$ cat config.mk
export PLATFORM = asap7
export DESIGN_NAME = extend_shift_unit_flat
export DESIGN_NICKNAME = d
export VERILOG_FILES = /design/src/rtl/extend_shift_unit_if.sv /design/src/rtl/extend_shift_unit.sv /design/src/flat_wrapper.sv
export SDC_FILE = /design/constraint.sdc
export NUM_CORES = 1
export LEC_CHECK = 0
export ABC_AREA = 1
export BUFFER_PORTS_ARGS = -buffer_cell BUFx2_ASAP7_75t_R
export CORE_MARGIN = 1
export CORE_UTILIZATION = 55
export CORNER = TC
export DETAILED_ROUTE_END_ITERATION = 16
export HOLD_SLACK_MARGIN = 6.0
export PLACE_DENSITY = 0.8
export SYNTH_ARGS = -nofsm -noshare
export SYNTH_HDL_FRONTEND = slang
export SYNTH_SLANG_ARGS = --single-unit
export TNS_END_PERCENT = 30
$ cat constraint.sdc
# times in ps, capacitances in fF
create_clock -name CLK -period 340 [get_ports CLK]
set_input_delay 0 -clock CLK [delete_from_list [all_inputs] [get_ports CLK]]
set_output_delay 0 -clock CLK [all_outputs]
set_load 5 [all_outputs]
$ cat src/rtl/extend_shift_unit_if.sv
// extend_shift_unit_if: operand, control and result bundle for the extend/shift stage.
// Zero is present only when ESU_ZERO_FLAG_EN is defined.
interface extend_shift_unit_if #(parameter int WIDTH = 16);
    logic [3:0]       IR3_0;
    logic [7:0]       IR7_0;
    logic [WIDTH-1:0] Reg_A;
    logic [WIDTH-1:0] ALUOut;
    logic [1:0]       ShifterInput;
    logic             ShifterLeft;
    logic [1:0]       ShiftAmount;
    logic [WIDTH-1:0] O;
`ifdef ESU_ZERO_FLAG_EN
    logic             Zero;
    modport master (output IR3_0, IR7_0, Reg_A, ALUOut, ShifterInput, ShifterLeft, ShiftAmount, input O, Zero);
    modport slave  (input IR3_0, IR7_0, Reg_A, ALUOut, ShifterInput, ShifterLeft, ShiftAmount, output O, Zero);
`else
    modport master (output IR3_0, IR7_0, Reg_A, ALUOut, ShifterInput, ShifterLeft, ShiftAmount, input O);
    modport slave  (input IR3_0, IR7_0, Reg_A, ALUOut, ShifterInput, ShifterLeft, ShiftAmount, output O);
`endif
endinterface

$ cat src/rtl/extend_shift_unit.sv
// extend_shift_unit: sign-extend one of four sources, shift left/arith-right, register result.
// Optional registered Zero flag when ESU_ZERO_FLAG_EN is defined.
module extend_shift_unit #(parameter int WIDTH = 16) (
    input logic CLK,
    input logic Reset,
    extend_shift_unit_if.slave bus
);
    logic [WIDTH-1:0]        ext;
    logic [WIDTH-1:0]        shl;
    logic signed [WIDTH-1:0] sra;
    logic [WIDTH-1:0]        sh;
    logic [3:0]              amt;
    always_comb begin
        ext = bus.ShifterInput == 2'b00 ? {{(WIDTH-4){bus.IR3_0[3]}}, bus.IR3_0} :
              bus.ShifterInput == 2'b01 ? {{(WIDTH-8){bus.IR7_0[7]}}, bus.IR7_0} :
              bus.ShifterInput == 2'b10 ? bus.Reg_A : bus.ALUOut;
        amt = bus.ShiftAmount == 2'b00 ? 4'd1 :
              bus.ShiftAmount == 2'b01 ? bus.IR3_0 :
              bus.ShiftAmount == 2'b10 ? 4'd0 : 4'd4;
        shl = ext << amt;
        // kept in its own signed variable so the ternary below cannot demote it to a logical shift
        sra = $signed(ext) >>> amt;
        sh  = bus.ShifterLeft ? shl : sra;
    end
    always_ff @(posedge CLK) begin
        bus.O <= Reset ? '0 : sh;
`ifdef ESU_ZERO_FLAG_EN
        bus.Zero <= Reset ? 1'b1 : (sh == '0);
`endif
    end
endmodule

$ cat src/flat_wrapper.sv
// flat-port wrapper written by rule: the top's interface ports become plain ports
module extend_shift_unit_flat 
#(parameter int WIDTH = 16)
  (CLK, Reset, bus_IR3_0, bus_IR7_0, bus_Reg_A, bus_ALUOut, bus_ShifterInput, bus_ShifterLeft, bus_ShiftAmount, bus_O);
  extend_shift_unit_if #(.WIDTH(WIDTH)) bus_i ();
  input logic CLK;
  input logic Reset;
  input wire logic [$bits(bus_i.IR3_0)-1:0] bus_IR3_0;
  input wire logic [$bits(bus_i.IR7_0)-1:0] bus_IR7_0;
  input wire logic [$bits(bus_i.Reg_A)-1:0] bus_Reg_A;
  input wire logic [$bits(bus_i.ALUOut)-1:0] bus_ALUOut;
  input wire logic [$bits(bus_i.ShifterInput)-1:0] bus_ShifterInput;
  input wire logic [$bits(bus_i.ShifterLeft)-1:0] bus_ShifterLeft;
  input wire logic [$bits(bus_i.ShiftAmount)-1:0] bus_ShiftAmount;
  output wire logic [$bits(bus_i.O)-1:0] bus_O;
  assign bus_i.IR3_0 = bus_IR3_0;
  assign bus_i.IR7_0 = bus_IR7_0;
  assign bus_i.Reg_A = bus_Reg_A;
  assign bus_i.ALUOut = bus_ALUOut;
  assign bus_i.ShifterInput = bus_ShifterInput;
  assign bus_i.ShifterLeft = bus_ShifterLeft;
  assign bus_i.ShiftAmount = bus_ShiftAmount;
  assign bus_O = bus_i.O;
  extend_shift_unit #(.WIDTH(WIDTH)) u_core (.CLK(CLK), .Reset(Reset), .bus(bus_i));
endmodule
### Word level (Yosys, flattened, before mapping)

Index checks and enable logic that the tools add are counted.

* add/sub/neg operators: 0
* equal/unequal tests: 4
* shift-type cells: 2
* bitwise logic cells: 0
* reductions and logical operators: 2
* $lt $le $gt $ge: 0
* multiplexer cells: 7
* div/mod/pow operators: 0
* multiply operators: 0

Operators with widths (count)
* two-way mux 16 bit: 4
* << shifter 16 x 4 -> 16 bit: 1
* >>> shifter 16 x 4 -> 16 bit: 1
* two-way mux 4 bit: 2
* equality test 2 x 1 -> 1 bit (second input constant): 2
* equality test 2 bit (second input constant): 2
* logical NOT 2 bit: 2
* two-way mux 3 bit: 1

* input port bits: 51
* logic and storage cells: 16
* memory bits (writable): 0
* register bits after elaboration: 16
* output and inout port bits: 16
* latch bits: 0
* memory bits (read-only): 0
* memories kept: 0

### Longest topological paths before layout

Gate-level depths: netlist of the first run.

* depth in word-level cells: 6
* gate-level depth with buffers: 14
* mapped depth without buffers: 12

### Worst setup path after synthesis of the first run

Ideal clock, no wire load.

* path kind: in2reg
* from: input bus_ShifterInput[0]
* to: register u_core.bus.O[3] (netlist name)
* data arrival time: 223.9 ps
* stages: 12
* buffers on the path: 2
* setup time: 21.2 ps
* required time: 318.8 ps
* setup slack: 94.8 ps
* cell sequence: BUFx6f -> INVx4 -> BUFx4f -> NOR2x1 -> AOI21x1 -> AOI21x1 -> INVx1 -> AO21x1 -> AOI21x1 -> OAI21x1 -> OR3x1 -> AOI21x1

* longest elaborated chain between the ends: 6
* elaborated cells between the ends (all ways): 9
* classes of those cells: eq/ne: 2; shift: 2; mux: 4; reduce/logical: 1

Ends and longest elaborated chain
* from (decl): line flat_wrapper.sv:12 `input wire logic [$bits(bus_i.ShifterInput)-1:0] bus_ShifterInput;`
* equality test 2 bit: line extend_shift_unit.sv:16 `bus.ShifterInput == 2'b10 ? bus.Reg_A : bus.ALUOut;`
* two-way mux 16 bit: line extend_shift_unit.sv:16
* two-way mux 16 bit: line extend_shift_unit.sv:15 `bus.ShifterInput == 2'b01 ? {{(WIDTH-8){bus.IR7_0[7]}}, bus.IR7_0} :`
* two-way mux 16 bit *: line extend_shift_unit.sv:14 `ext = bus.ShifterInput == 2'b00 ? {{(WIDTH-4){bus.IR3_0[3]}}, bus.IR3_0} :`
* >>> shifter 16 x 4 -> 16 bit or << shifter 16 x 4 -> 16 bit (tied branches): line extend_shift_unit.sv:22, extend_shift_unit.sv:20
* two-way mux 16 bit *: line extend_shift_unit.sv:23 `sh = bus.ShifterLeft ? shl : sra;`

Mark *: on every way between the ends. The rest lies on a longest branch, timed or not.
A chain may end at the register's enable or synchronous reset.

### Worst setup path after layout of the first run

* from: input bus_ShifterInput[0]
* to: register u_core.bus.O[2] (netlist name)

* longest elaborated chain between the ends: 6
* elaborated cells between the ends (all ways): 9
* classes of those cells: eq/ne: 2; shift: 2; mux: 4; reduce/logical: 1

Ends and longest elaborated chain (line)
* equality test 2 bit: extend_shift_unit.sv:16
* two-way mux 16 bit: extend_shift_unit.sv:16
* two-way mux 16 bit: extend_shift_unit.sv:15
* two-way mux 16 bit *: extend_shift_unit.sv:14
* >>> shifter 16 x 4 -> 16 bit or << shifter 16 x 4 -> 16 bit (tied branches): extend_shift_unit.sv:22, extend_shift_unit.sv:20
* two-way mux 16 bit *: extend_shift_unit.sv:23

Marks and branches as above.

==> flow_metrics.py, run 1 <==
metrics = {
    "status": {
        "status": "finished, final reports clean",
    },
    "power_and_ir_drop": {
        "swShare_pct": 48.9,
        "power.leakage_uw": 0.0393,
        "combPwrFrac_pct": 65.9,
        "clkPwrFrac_pct": 11.0,
        "power.density_mw_per_mm2": 5500,
        "finalPower_uw": 281,
        "ir_worst_vdd_mv": 1.99,
        "p_seq_share_pct": 23.1,
        "power.switching_uw": 137,
        "power.internal_uw": 144,
    },
    "critical_path": {
        "crit_family": "simple AND/OR/NAND/NOR gates",
        "crit_arrival_ps": 316,
        "cp_common_cell": "AOI21x1",
        "crit_type": "primary input to flop",
        "critPathMaxFanout": 12,
        "path_cells": "BUFx2 -> INVx4 -> NAND2x1 -> AND2x2 -> OAI21x1 -> AOI21x1 -> NOR2x1 -> AOI21x1 -> AOI21x1 -> AOI21x1 -> NAND2x1 -> AOI21x1 -> BUFx2",
        "cp_data_required_time_ps": 371,
        "path_buf_inv": 3,
        "slowest_delay_ps": 51,
        "critPathSlowestCell": "NAND2x1",
        "start_kind": "primary input",
        "endpoint_kind": "flop",
    },
    "logic_synthesis": {
        "syn-cell-area_sq_um": 45.9,
        "ys_seq_elements": 16,
        "synth.yosys.warnings": 1,
        "synth_fp_nets": 481,
        "syn-mean-instance-area_sq_um": 0.107,
        "syn_inst": 430,
        "ys_seq_area_share_pct": 10.2,
        "synth_cell_types": 27,
    },
    "sta": {
        "min_period_ps": 284,
        "setup_viol": 0,
        "setup_tns_ps": 0,
        "max_slew_margin_pct": 50.2,
        "rsz0062_at_grt": "no",
        "tightest_slew_ps": 159,
        "drv_slew": 0,
        "finalCritPeriodShare_pct": 83.6,
        "timing.fmax_ghz": 3.52,
        "hold_violations": 0,
    },
    "final_layout": {
        "layout-drive-gt1-share_pct": 24.3,
        "syn_to_final_growth_pct": 11.5,
        "largest_reg_flops": 16,
        "diodes": 0,
        "final_area_sq_um": 51.1,
        "fin_util_pct": 63.2,
        "largest_register": "u_core.bus.O",
        "reg_top3": "u_core.bus.O x16",
        "fin_nets": 534,
    },
    "global_route": {
        "grt_pass1_wl_um": 1580,
        "grt_max_degree": 36,
        "grt_util_all_layers_pct": 9.60,
        "grt_pass1_vias": 3480,
        "grt_overflow": 0,
    },
    "floorplan": {
        "ios": 67,
        "core_sq_um": 80.8,
        "rows": 33,
        "die_h_um": 11.1,
        "start_util_pct": 56.7,
        "dieArea_sq_um": 124,
        "die_x_um": 11.1,
    },
    "hold_path": {
        "hold_start": "Reset",
        "hold_depth": 3,
        "min_to": "u_core.bus.O[6]$_SDFF_PP0_",
        "hold_path_class": "primary input to flop",
    },
    "routing": {
        "wl_per_cell_um": 1.68,
        "drt_pre_antenna_iters": 4,
        "routed_wirelength_um": 920,
        "antenna_left": 0,
        "vias": 3694,
        "first_iter_violations": 25,
        "remaining_drc_errors": 0,
        "viasPerCell": 6.74,
    },
    "cts": {
        "cts_tree": "built",
        "clk_path_buf_depth": 2,
        "clkTransAtPathRegs_ps": 27,
        "cts_buffers": 3,
        "cts_root_buffer": "BUFx2",
        "cts.htree.levels": 1,
        "cts.sinks": 16,
        "cts_repair_resize_count": 0,
    },
    "placed_design": {
        "detailed_place_hpwl_um": 816,
        "gp_congestion": 0.601,
        "dpl_cell_area_sq_um": 50.6,
        "port_buffers": 66,
    },
    "run": {
        "maxCapViolCount": 0,
    },
}
==> power groups by stage <==
stage               clock, uW  combinational (uW)  sequential [uW]
finish                   31.0                 185             64.8
global route             33.0                 194             65.2
CTS                      31.2                 185             64.9
global placement            0                 183             67.2
floorplan                   0                 158             67.1
detailed placement          0                 185             67.2
==> synth_stat cells, drive strengths merged <==
library cell / number / area, sq um
AND3: 6 / 0.642
AOI21: 123 / 14.3
OR3: 8 / 0.700
AO21: 19 / 1.66
INV: 59 / 2.76
OAI21: 70 / 8.16
NAND3: 8 / 1.28
NAND2: 50 / 4.43
DFFHQN: 16 / 4.67
MAJ: 9 / 1.18
OA21: 3 / 0.306
BUF: 31 / 3.09
AND2: 13 / 1.20
NOR2: 15 / 1.43
==> cells in the final DEF (no fill, tap or decap), drive strengths merged <==
| cell | instances |
|---|---|
| DFFHQN | 16 |
| AND2 | 13 |
| OAI21 | 70 |
| AO21 | 19 |
| NAND2 | 50 |
| BUF | 83 |
| AOI21 | 123 |
| NAND3 | 8 |
| OA21 | 3 |
| INV | 59 |
| AND3 | 6 |
| MAJ | 9 |
| OR3 | 8 |
| NOR2 | 15 |
==> cell type report <==
cell class                      count  area (sq um)
Clock buffer                        4         0.335
Fill cell                         459          29.7
Inverter                           59          2.77
Multi-Input combinational cell    324          35.3
Sequential cell                    16          4.67
Tap cell                           66          1.92
Timing Repair Buffer               79          6.08
==> stage by stage <==
stage / setup slack [ps] / hold WS, ps / cells
final: 55.6 / 10.5 / 548
after global routing: 47.0 / 11.3 / 548
after detailed placement: 18.4 / 45.9 / 541
after CTS: 57.4 / 11.2 / 548
after global placement: 24.4 / 46.0 / 541
after floorplan: 94.8 / 23.4 / 430
==> logic make-up (layout without fill, tap and decap cells) <==
logic type      count (synthesis)  count (layout)  synth area share [%]
simple gates                  100             100                  21.1
buf+inv                        90             142                  12.8
compound gates                215             215                  53.4
flops                          16              16                  10.2
fa+ha+maj                       9               9                  2.58
==> routing by layer <==
metal	vias up	routed length, um	GRT usage (%)
M6	0	0	0
M5	0	12	1.29
M4	15	106	2.87
M3	190	462	19.7
M7	-	0	0
M2	1940	338	22.3
M1	1549	-	-
==> what timing repair did <==
action	4_1_cts	5_1_grt
endpoints found under the hold margin	16	0
setup buffers	0	0
hold buffers	3	0
setup endpoints to repair	0	0
==> worst max path at each step <==
stage / start / end / slack [ps] / cells after the start
final: bus_ShifterInput[0] / u_core.bus.O[2]$_SDFF_PP0_ / 56 / 13
after global routing: bus_ShifterInput[0] / u_core.bus.O[2]$_SDFF_PP0_ / 47 / 11
after CTS: bus_ShifterInput[0] / u_core.bus.O[2]$_SDFF_PP0_ / 57 / 11
after detailed placement: bus_ShifterInput[0] / u_core.bus.O[15]$_SDFF_PP0_ / 18 / 11
after global placement: bus_ShifterInput[0] / u_core.bus.O[12]$_SDFF_PP0_ / 24 / 12
after floorplan: bus_ShifterInput[0] / u_core.bus.O[3]$_SDFF_PP0_ / 95 / 12
Note: power is estimated with default switching activity, not from simulation.
==> run 2: changes to the inputs <==
- clock period: 340 -> 300 ps (I/O delays scaled with it)
==> run 2 against run 1 <==
  * Sequential cell count stayed put
  * Largest power group unchanged
  * Clock power shrank 8.7%
  * Non-clock buffer count rose by 4
  * Sequential power increased by 13%
  * Cell area grew 0.83%
  * Via count grew 0.79%
  * Combinational power grew 14%
  * First-iteration DRC count grew 24%
  * Count of clock-buffer cells in the layout decreased by 1
  * Sequential share of layout area down 0.075 points
  * Largest cell class unchanged
  * Utilization up 0.52 points
  * Worst hold slack better by 0.46 ps
==> flow_metrics.py, run 2 (synthesis results as in run 1) <==
metrics = {
    "sta": {
        "min_period_ps": 244,
        "setup_viol": 0,
        "timing.fmax_ghz": 4.10,
        "hold_violations": 0,
        "setup_tns_ps": 0,
        "drv_slew": 0,
        "finalCritPeriodShare_pct": 81.2,
        "tightest_slew_ps": 115,
        "max_slew_margin_pct": 63.9,
        "rsz0062_at_grt": "no",
    },
    "global_route": {
        "grt_pass1_wl_um": 1620,
        "grt_overflow": 0,
        "grt_util_all_layers_pct": 9.74,
        "grt_pass1_vias": 3580,
        "grt_max_degree": 36,
    },
    "routing": {
        "wl_m3_um": 474,
        "wl_m2_um": 335,
        "routed_wirelength_um": 940,
        "drt_pre_antenna_iters": 4,
        "dr_wl_m4_um": 112,
        "first_iter_violations": 31,
        "antenna_left": 0,
        "remaining_drc_errors": 0,
        "wl_per_cell_um": 1.71,
        "viasPerCell": 6.76,
        "vias": 3723,
    },
    "floorplan": {
        "die_x_um": 11.1,
        "core_sq_um": 80.8,
        "dieArea_sq_um": 124,
        "rows": 33,
        "start_util_pct": 56.7,
        "ios": 67,
        "die_h_um": 11.1,
    },
    "final_layout": {
        "final_area_sq_um": 51.5,
        "largest_reg_flops": 16,
        "syn_to_final_growth_pct": 12.4,
        "fin_util_pct": 63.8,
        "largest_register": "u_core.bus.O",
        "multi_input_area_sq_um": 35.3,
        "final_common_cell": "AOI21x1",
        "fin_nets": 538,
        "final_cell_mix": "AOI21x1 (123), BUFx2 (71), OAI21x1 (70)",
        "layout-drive-gt1-share_pct": 24.7,
        "diodes": 0,
        "fillers": 495,
        "reg_top3": "u_core.bus.O x16",
        "register_area_sq_um": 4.67,
    },
    "critical_path": {
        "cp_data_required_time_ps": 328,
        "endpoint_kind": "flop",
        "critPathSlowestCell": "NAND2x1",
        "critPathMaxFanout": 11,
        "cp_common_cell": "AOI21x1",
        "crit_type": "primary input to flop",
        "crit_family": "simple AND/OR/NAND/NOR gates",
        "start_kind": "primary input",
        "path_cells": "BUFx2 -> INVx4 -> NAND2x1 -> AND2x2 -> OAI21x1 -> AOI21x1 -> NOR2x1 -> NOR2x1 -> OAI21x1 -> AOI21x1 -> AOI21x1 -> AOI21x1",
        "slowest_delay_ps": 43,
        "crit_arrival_ps": 272,
        "path_buf_inv": 2,
    },
    "cts": {
        "cts_buffers": 3,
        "clk_path_buf_depth": 2,
        "cts_root_buffer": "BUFx2",
        "cts.sinks": 16,
        "cts.htree.levels": 1,
        "clkTransAtPathRegs_ps": 26,
        "cts_repair_resize_count": 0,
        "cts_tree": "built",
    },
    "run": {
        "maxCapViolCount": 0,
    },
    "power_and_ir_drop": {
        "combPwrFrac_pct": 67.5,
        "swShare_pct": 49.6,
        "power.density_mw_per_mm2": 6080,
        "power.switching_uw": 155,
        "power.leakage_uw": 0.0401,
        "power.internal_uw": 158,
        "clkPwrFrac_pct": 9.0,
        "p_seq_share_pct": 23.5,
        "ir_worst_vdd_mv": 2.35,
    },
    "status": {
        "status": "finished, final reports clean",
    },
    "placed_design": {
        "detailed_place_hpwl_um": 830,
        "dpl_cell_area_sq_um": 51.2,
        "gp_congestion": 0.588,
        "port_buffers": 66,
    },
    "hold_path": {
        "hold_start": "Reset",
        "hold_path_class": "primary input to flop",
        "hold_depth": 3,
        "min_to": "u_core.bus.O[10]$_SDFF_PP0_",
    },
}
run 2: metrics by stage:
stage | instances | worst slack [ps] | power, uW | hold WS [ps]
2_1_floorplan | 430 | 54.8 | 256 | 23.4
5_1_grt | 551 | 47.8 | 326 | 12.6
3_3_place_gp | 546 | 16.2 | 285 | 45.8
6_report | 551 | 56.4 | 313 | 11.0
4_1_cts | 551 | 60.0 | 313 | 11.7
3_5_place_dp | 546 | 12.2 | 287 | 45.8
run 2: routing by layer:
metal  global-route usage [%]  vias to the layer above  part of all wire, %
M1                          -                     1556                    -
M2                       21.4                     1938                   36
M7                          0                        -                    0
M6                          0                        0                    0
M3                       20.4                      210                   50
M5                       1.80                        0                  1.8
M4                       3.23                       19                   12
run 2: final cells by class:
| type | count | share of cell area (%) |
|---|---|---|
| flip-flops and latches | 16 | 9.05 |
| multi-input cells | 324 | 68.6 |
| clock buffers | 3 | 0.424 |
| inverters | 59 | 5.37 |
| repair buffers | 83 | 12.8 |
| well taps | 66 | 3.73 |
run 2: worst max path at each step:
stage / from / to / slack (ps) / cells past startpoint
3_5_place_dp: bus_ShifterInput[0] / u_core.bus.O[12]$_SDFF_PP0_ / 12 / 12
5_1_grt: bus_ShifterInput[1] / u_core.bus.O[3]$_SDFF_PP0_ / 48 / 10
4_1_cts: bus_ShifterInput[0] / u_core.bus.O[12]$_SDFF_PP0_ / 60 / 12
6_report: bus_ShifterInput[0] / u_core.bus.O[12]$_SDFF_PP0_ / 56 / 12
2_1_floorplan: bus_ShifterInput[0] / u_core.bus.O[3]$_SDFF_PP0_ / 55 / 12
3_3_place_gp: bus_ShifterInput[0] / u_core.bus.O[15]$_SDFF_PP0_ / 16 / 11
run 2: power groups by stage:
| stage | registers [uW] | logic (uW) | clock network (uW) |
|---|---|---|---|
| detailed placement | 76.2 | 211 | 0 |
| CTS | 73.5 | 212 | 28.1 |
| finish | 73.5 | 211 | 28.3 |
| floorplan | 76.0 | 180 | 0 |
| global route | 73.8 | 222 | 30.0 |
| global placement | 76.1 | 209 | 0 |
run 2: worst min-delay path, delay by kind of cell:
kind	cells	cell delay (ps)
compound gates	1	15
buf+inv	2	54
run 2: timing repair:
action                                 CTS  global route
hold buffers                             2             0
setup endpoints to repair                0             0
endpoints found under the hold margin   16             0
setup buffers                            0             0
==> run 3: changes to the inputs <==
- ABC_AREA: 1 -> 0
- CORE_UTILIZATION: 55 -> 52
- clock period: 300 -> 210 ps (I/O delays scaled with it)
==> run 3 against run 2 <==
  * The flow now finishes with violations (negative setup slack)
  * Power rose by 61%
  * Sequential power rose by 44%
  * Largest power group unchanged
  * Clock power increased by 75%
  * Die area fell by 3.0%
  * Sequential share of layout area shrank 0.79 points
  * Worst hold slack lost 1.7 ps
  * Global-route usage grew 1.6 points
  * Via count is 20% higher
  * Sequential cell count is the same
  * Highest routed layer unchanged
  * Synthesized area is 8.9% lower
==> flow_metrics.py, run 3 <==
metrics = {
    "critical_path": {
        "endpoint_kind": "flop",
        "start_kind": "primary input",
        "critPathSlowestCell": "AO222x2",
        "cp_data_required_time_ps": 249,
        "path_cells": "BUFx12f -> OR2x6 -> OA211x2 -> OA21x2 -> OR4x1 -> AO32x1 -> AO222x2 -> OA31x2",
        "crit_family": "compound AO/OA/AOI/OAI gates",
        "path_buf_inv": 1,
        "crit_type": "primary input to flop",
        "critPathMaxFanout": 6,
        "slowest_delay_ps": 45,
        "crit_arrival_ps": 262,
    },
    "sta": {
        "finalCritPeriodShare_pct": 106,
        "hold_ws_ps": 9.33,
        "rsz0062_at_grt": "yes",
        "setup_viol": 16,
        "setup_slack_ps": -13.0,
        "tightest_slew_ps": 72.6,
        "drv_slew": 0,
        "timing.fmax_ghz": 4.48,
        "hold_violations": 0,
        "min_period_ps": 223,
        "max_slew_margin_pct": 77.3,
    },
    "routing": {
        "remaining_drc_errors": 0,
        "wl_per_cell_um": 1.98,
        "first_iter_violations": 167,
        "vias": 4484,
        "drt_pre_antenna_iters": 4,
        "routed_wirelength_um": 1170,
        "viasPerCell": 7.64,
        "wl_m2_um": 363,
        "wl_m3_um": 582,
        "dr_wl_m4_um": 163,
        "antenna_left": 0,
    },
    "logic_synthesis": {
        "synth_flop_cell": "DFFHQNx1",
        "syn_inst": 384,
        "async_reset_ff_share_pct": 0,
        "synth_area_leaders": "OA211x2 (16%), DFFHQNx1 (11%), OR3x1 (7.5%)",
        "synth_cell_types": 34,
        "ys_seq_elements": 16,
        "netlist.area_leader.share_pct": 16.5,
        "syn-cell-area_sq_um": 41.8,
        "syn-mean-instance-area_sq_um": 0.109,
        "synth.yosys.warnings": 1,
        "ys_seq_area_share_pct": 11.2,
        "yosysMostFrequentCell": "OA211x2",
        "synth_top_area_cell": "OA211x2",
        "ys_top_cells_by_count": "OA211x2 (59), OR3x1 (36), INVx1 (34), AO21x1 (30), BUFx2 (26)",
        "synth_fp_nets": 435,
    },
    "global_route": {
        "grt_pass1_wl_um": 1850,
        "grt_overflow": 0,
        "grt_pass1_vias": 4047,
        "grt_util_all_layers_pct": 11.4,
        "grt_max_degree": 28,
    },
    "final_layout": {
        "fin_nets": 575,
        "largest_reg_flops": 16,
        "largest_register": "u_core.bus.O",
        "reg_top3": "u_core.bus.O x16",
        "final_common_cell": "BUFx3",
        "syn_to_final_growth_pct": 35.3,
        "final_cell_mix": "BUFx3 (88), BUFx2 (66), OA211x2 (59)",
        "diodes": 0,
        "layout-drive-gt1-share_pct": 58.1,
    },
    "floorplan": {
        "dieArea_sq_um": 120,
        "ios": 67,
        "die_h_um": 11.0,
        "die_x_um": 11.0,
        "rows": 32,
        "start_util_pct": 54.2,
        "core_sq_um": 77.0,
    },
    "cts": {
        "cts.htree.levels": 1,
        "cts_tree": "built",
        "cts_root_buffer": "BUFx2",
        "cts.sinks": 16,
        "cts_buffers": 3,
        "clkTransAtPathRegs_ps": 26,
        "clk_path_buf_depth": 2,
    },
    "hold_path": {
        "hold_depth": 3,
        "hold_start": "bus_ShifterLeft",
        "hold_path_class": "primary input to flop",
        "min_to": "u_core.bus.O[10]$_SDFF_PP0_",
    },
    "status": {
        "failed_checks": "negative setup slack",
        "status": "finished with violations",
    },
    "power_and_ir_drop": {
        "power.density_mw_per_mm2": 8910,
        "finalPower_uw": 504,
        "ir_worst_vdd_mv": 3.71,
        "power.leakage_uw": 0.0500,
    },
    "run": {
        "maxCapViolCount": 0,
    },
    "placed_design": {
        "post-place-ws_ps": -80.3,
        "detailed_place_hpwl_um": 959,
        "port_buffers": 66,
        "gp_congestion": 0.666,
    },
}
[run 3: cell count changes after synthesis, moves of 10 or more]
cell,previous run,this run
AOI21x1,123,11
OA211x2,0,59
OAI21x1,70,15
OR3x1,8,36
NAND2x1,49,22
INVx1,55,34
BUFx2,13,26
OA21x2,3,15
AO21x1,19,30
AO32x1,0,11
AND3x1,5,15
OR2x2,0,10
[run 3: worst min-delay path, delay by kind of cell]
kind | cells | cell delay (ps)
AOI/OAI and AO/OA | 1 | 11
buffers and inverters | 2 | 56
[run 3: final cells by class]
type / instances / area (sq um)
multi-input combinational: 297 / 32.7
fill: 420 / 20.5
sequential: 16 / 4.67
timing repair buffer: 170 / 15.2
clock buffer: 4 / 0.335
tap: 64 / 1.87
inverter: 36 / 1.72
[run 3: power breakdown]
group	switching [uW]	internal [uW]	total [uW]
clock	26.0	23.4	49.4
combinational	167	182	348
sequential	2.56	103	106
total	195	308	504
[run 3: through the flow]
| stage | cells | cell area (sq um) | TNS, ps | util (%) |
|---|---|---|---|---|
| after floorplan | 384 | 42.0 | -560 | - |
| after global placement | 567 | 53.8 | -1114 | 69.8 |
| after detailed placement | 567 | 53.8 | -1156 | 69.8 |
| after CTS | 582 | 55.9 | -82.1 | 72.6 |
| after global routing | 587 | 56.5 | -142 | 73.4 |
| final | 587 | 56.5 | -111 | 73.4 |
[run 3: cell families (layout without fill, tap and decap cells)]
kind of cell | count (synthesis) | after routing | share of synthesized area [%]
compound gates | 177 | 177 | 51.9
buf+inv | 71 | 210 | 11.0
flops | 16 | 16 | 11.2
simple gates | 120 | 120 | 25.9
[run 3: worst max path at each step]
stage	start	endpoint	slack (ps)	cells after the start
5_1_grt	bus_ShifterInput[1]	u_core.bus.O[4]$_SDFF_PP0_	-14	9
2_1_floorplan	bus_ShifterInput[1]	u_core.bus.O[14]$_SDFF_PP0_	-49	8
3_5_place_dp	bus_ShifterInput[1]	u_core.bus.O[4]$_SDFF_PP0_	-80	8
4_1_cts	bus_ShifterInput[1]	u_core.bus.O[14]$_SDFF_PP0_	-13	8
6_report	bus_ShifterInput[1]	u_core.bus.O[13]$_SDFF_PP0_	-13	8
3_3_place_gp	bus_ShifterInput[1]	u_core.bus.O[4]$_SDFF_PP0_	-75	8
[run 3: per-layer routing]
metal	part of all wire (%)	GRT usage [%]	up-vias
M7	0	0	-
M6	0	0	0
M5	4.7	3.66	0
M4	14	3.42	60
M3	50	23.8	400
M2	31	24.1	2276
M1	-	-	1748
[run 3: what timing repair did]
action | CTS | global route
endpoints found under the setup margin | 16 | 16
pin swaps | 24 | 23
cloned | 0 | 0
resized for setup | 24 | 8
setup buffers | 8 | 5
hold endpoints to repair | 2 | 0
hold buffers | 3 | 0
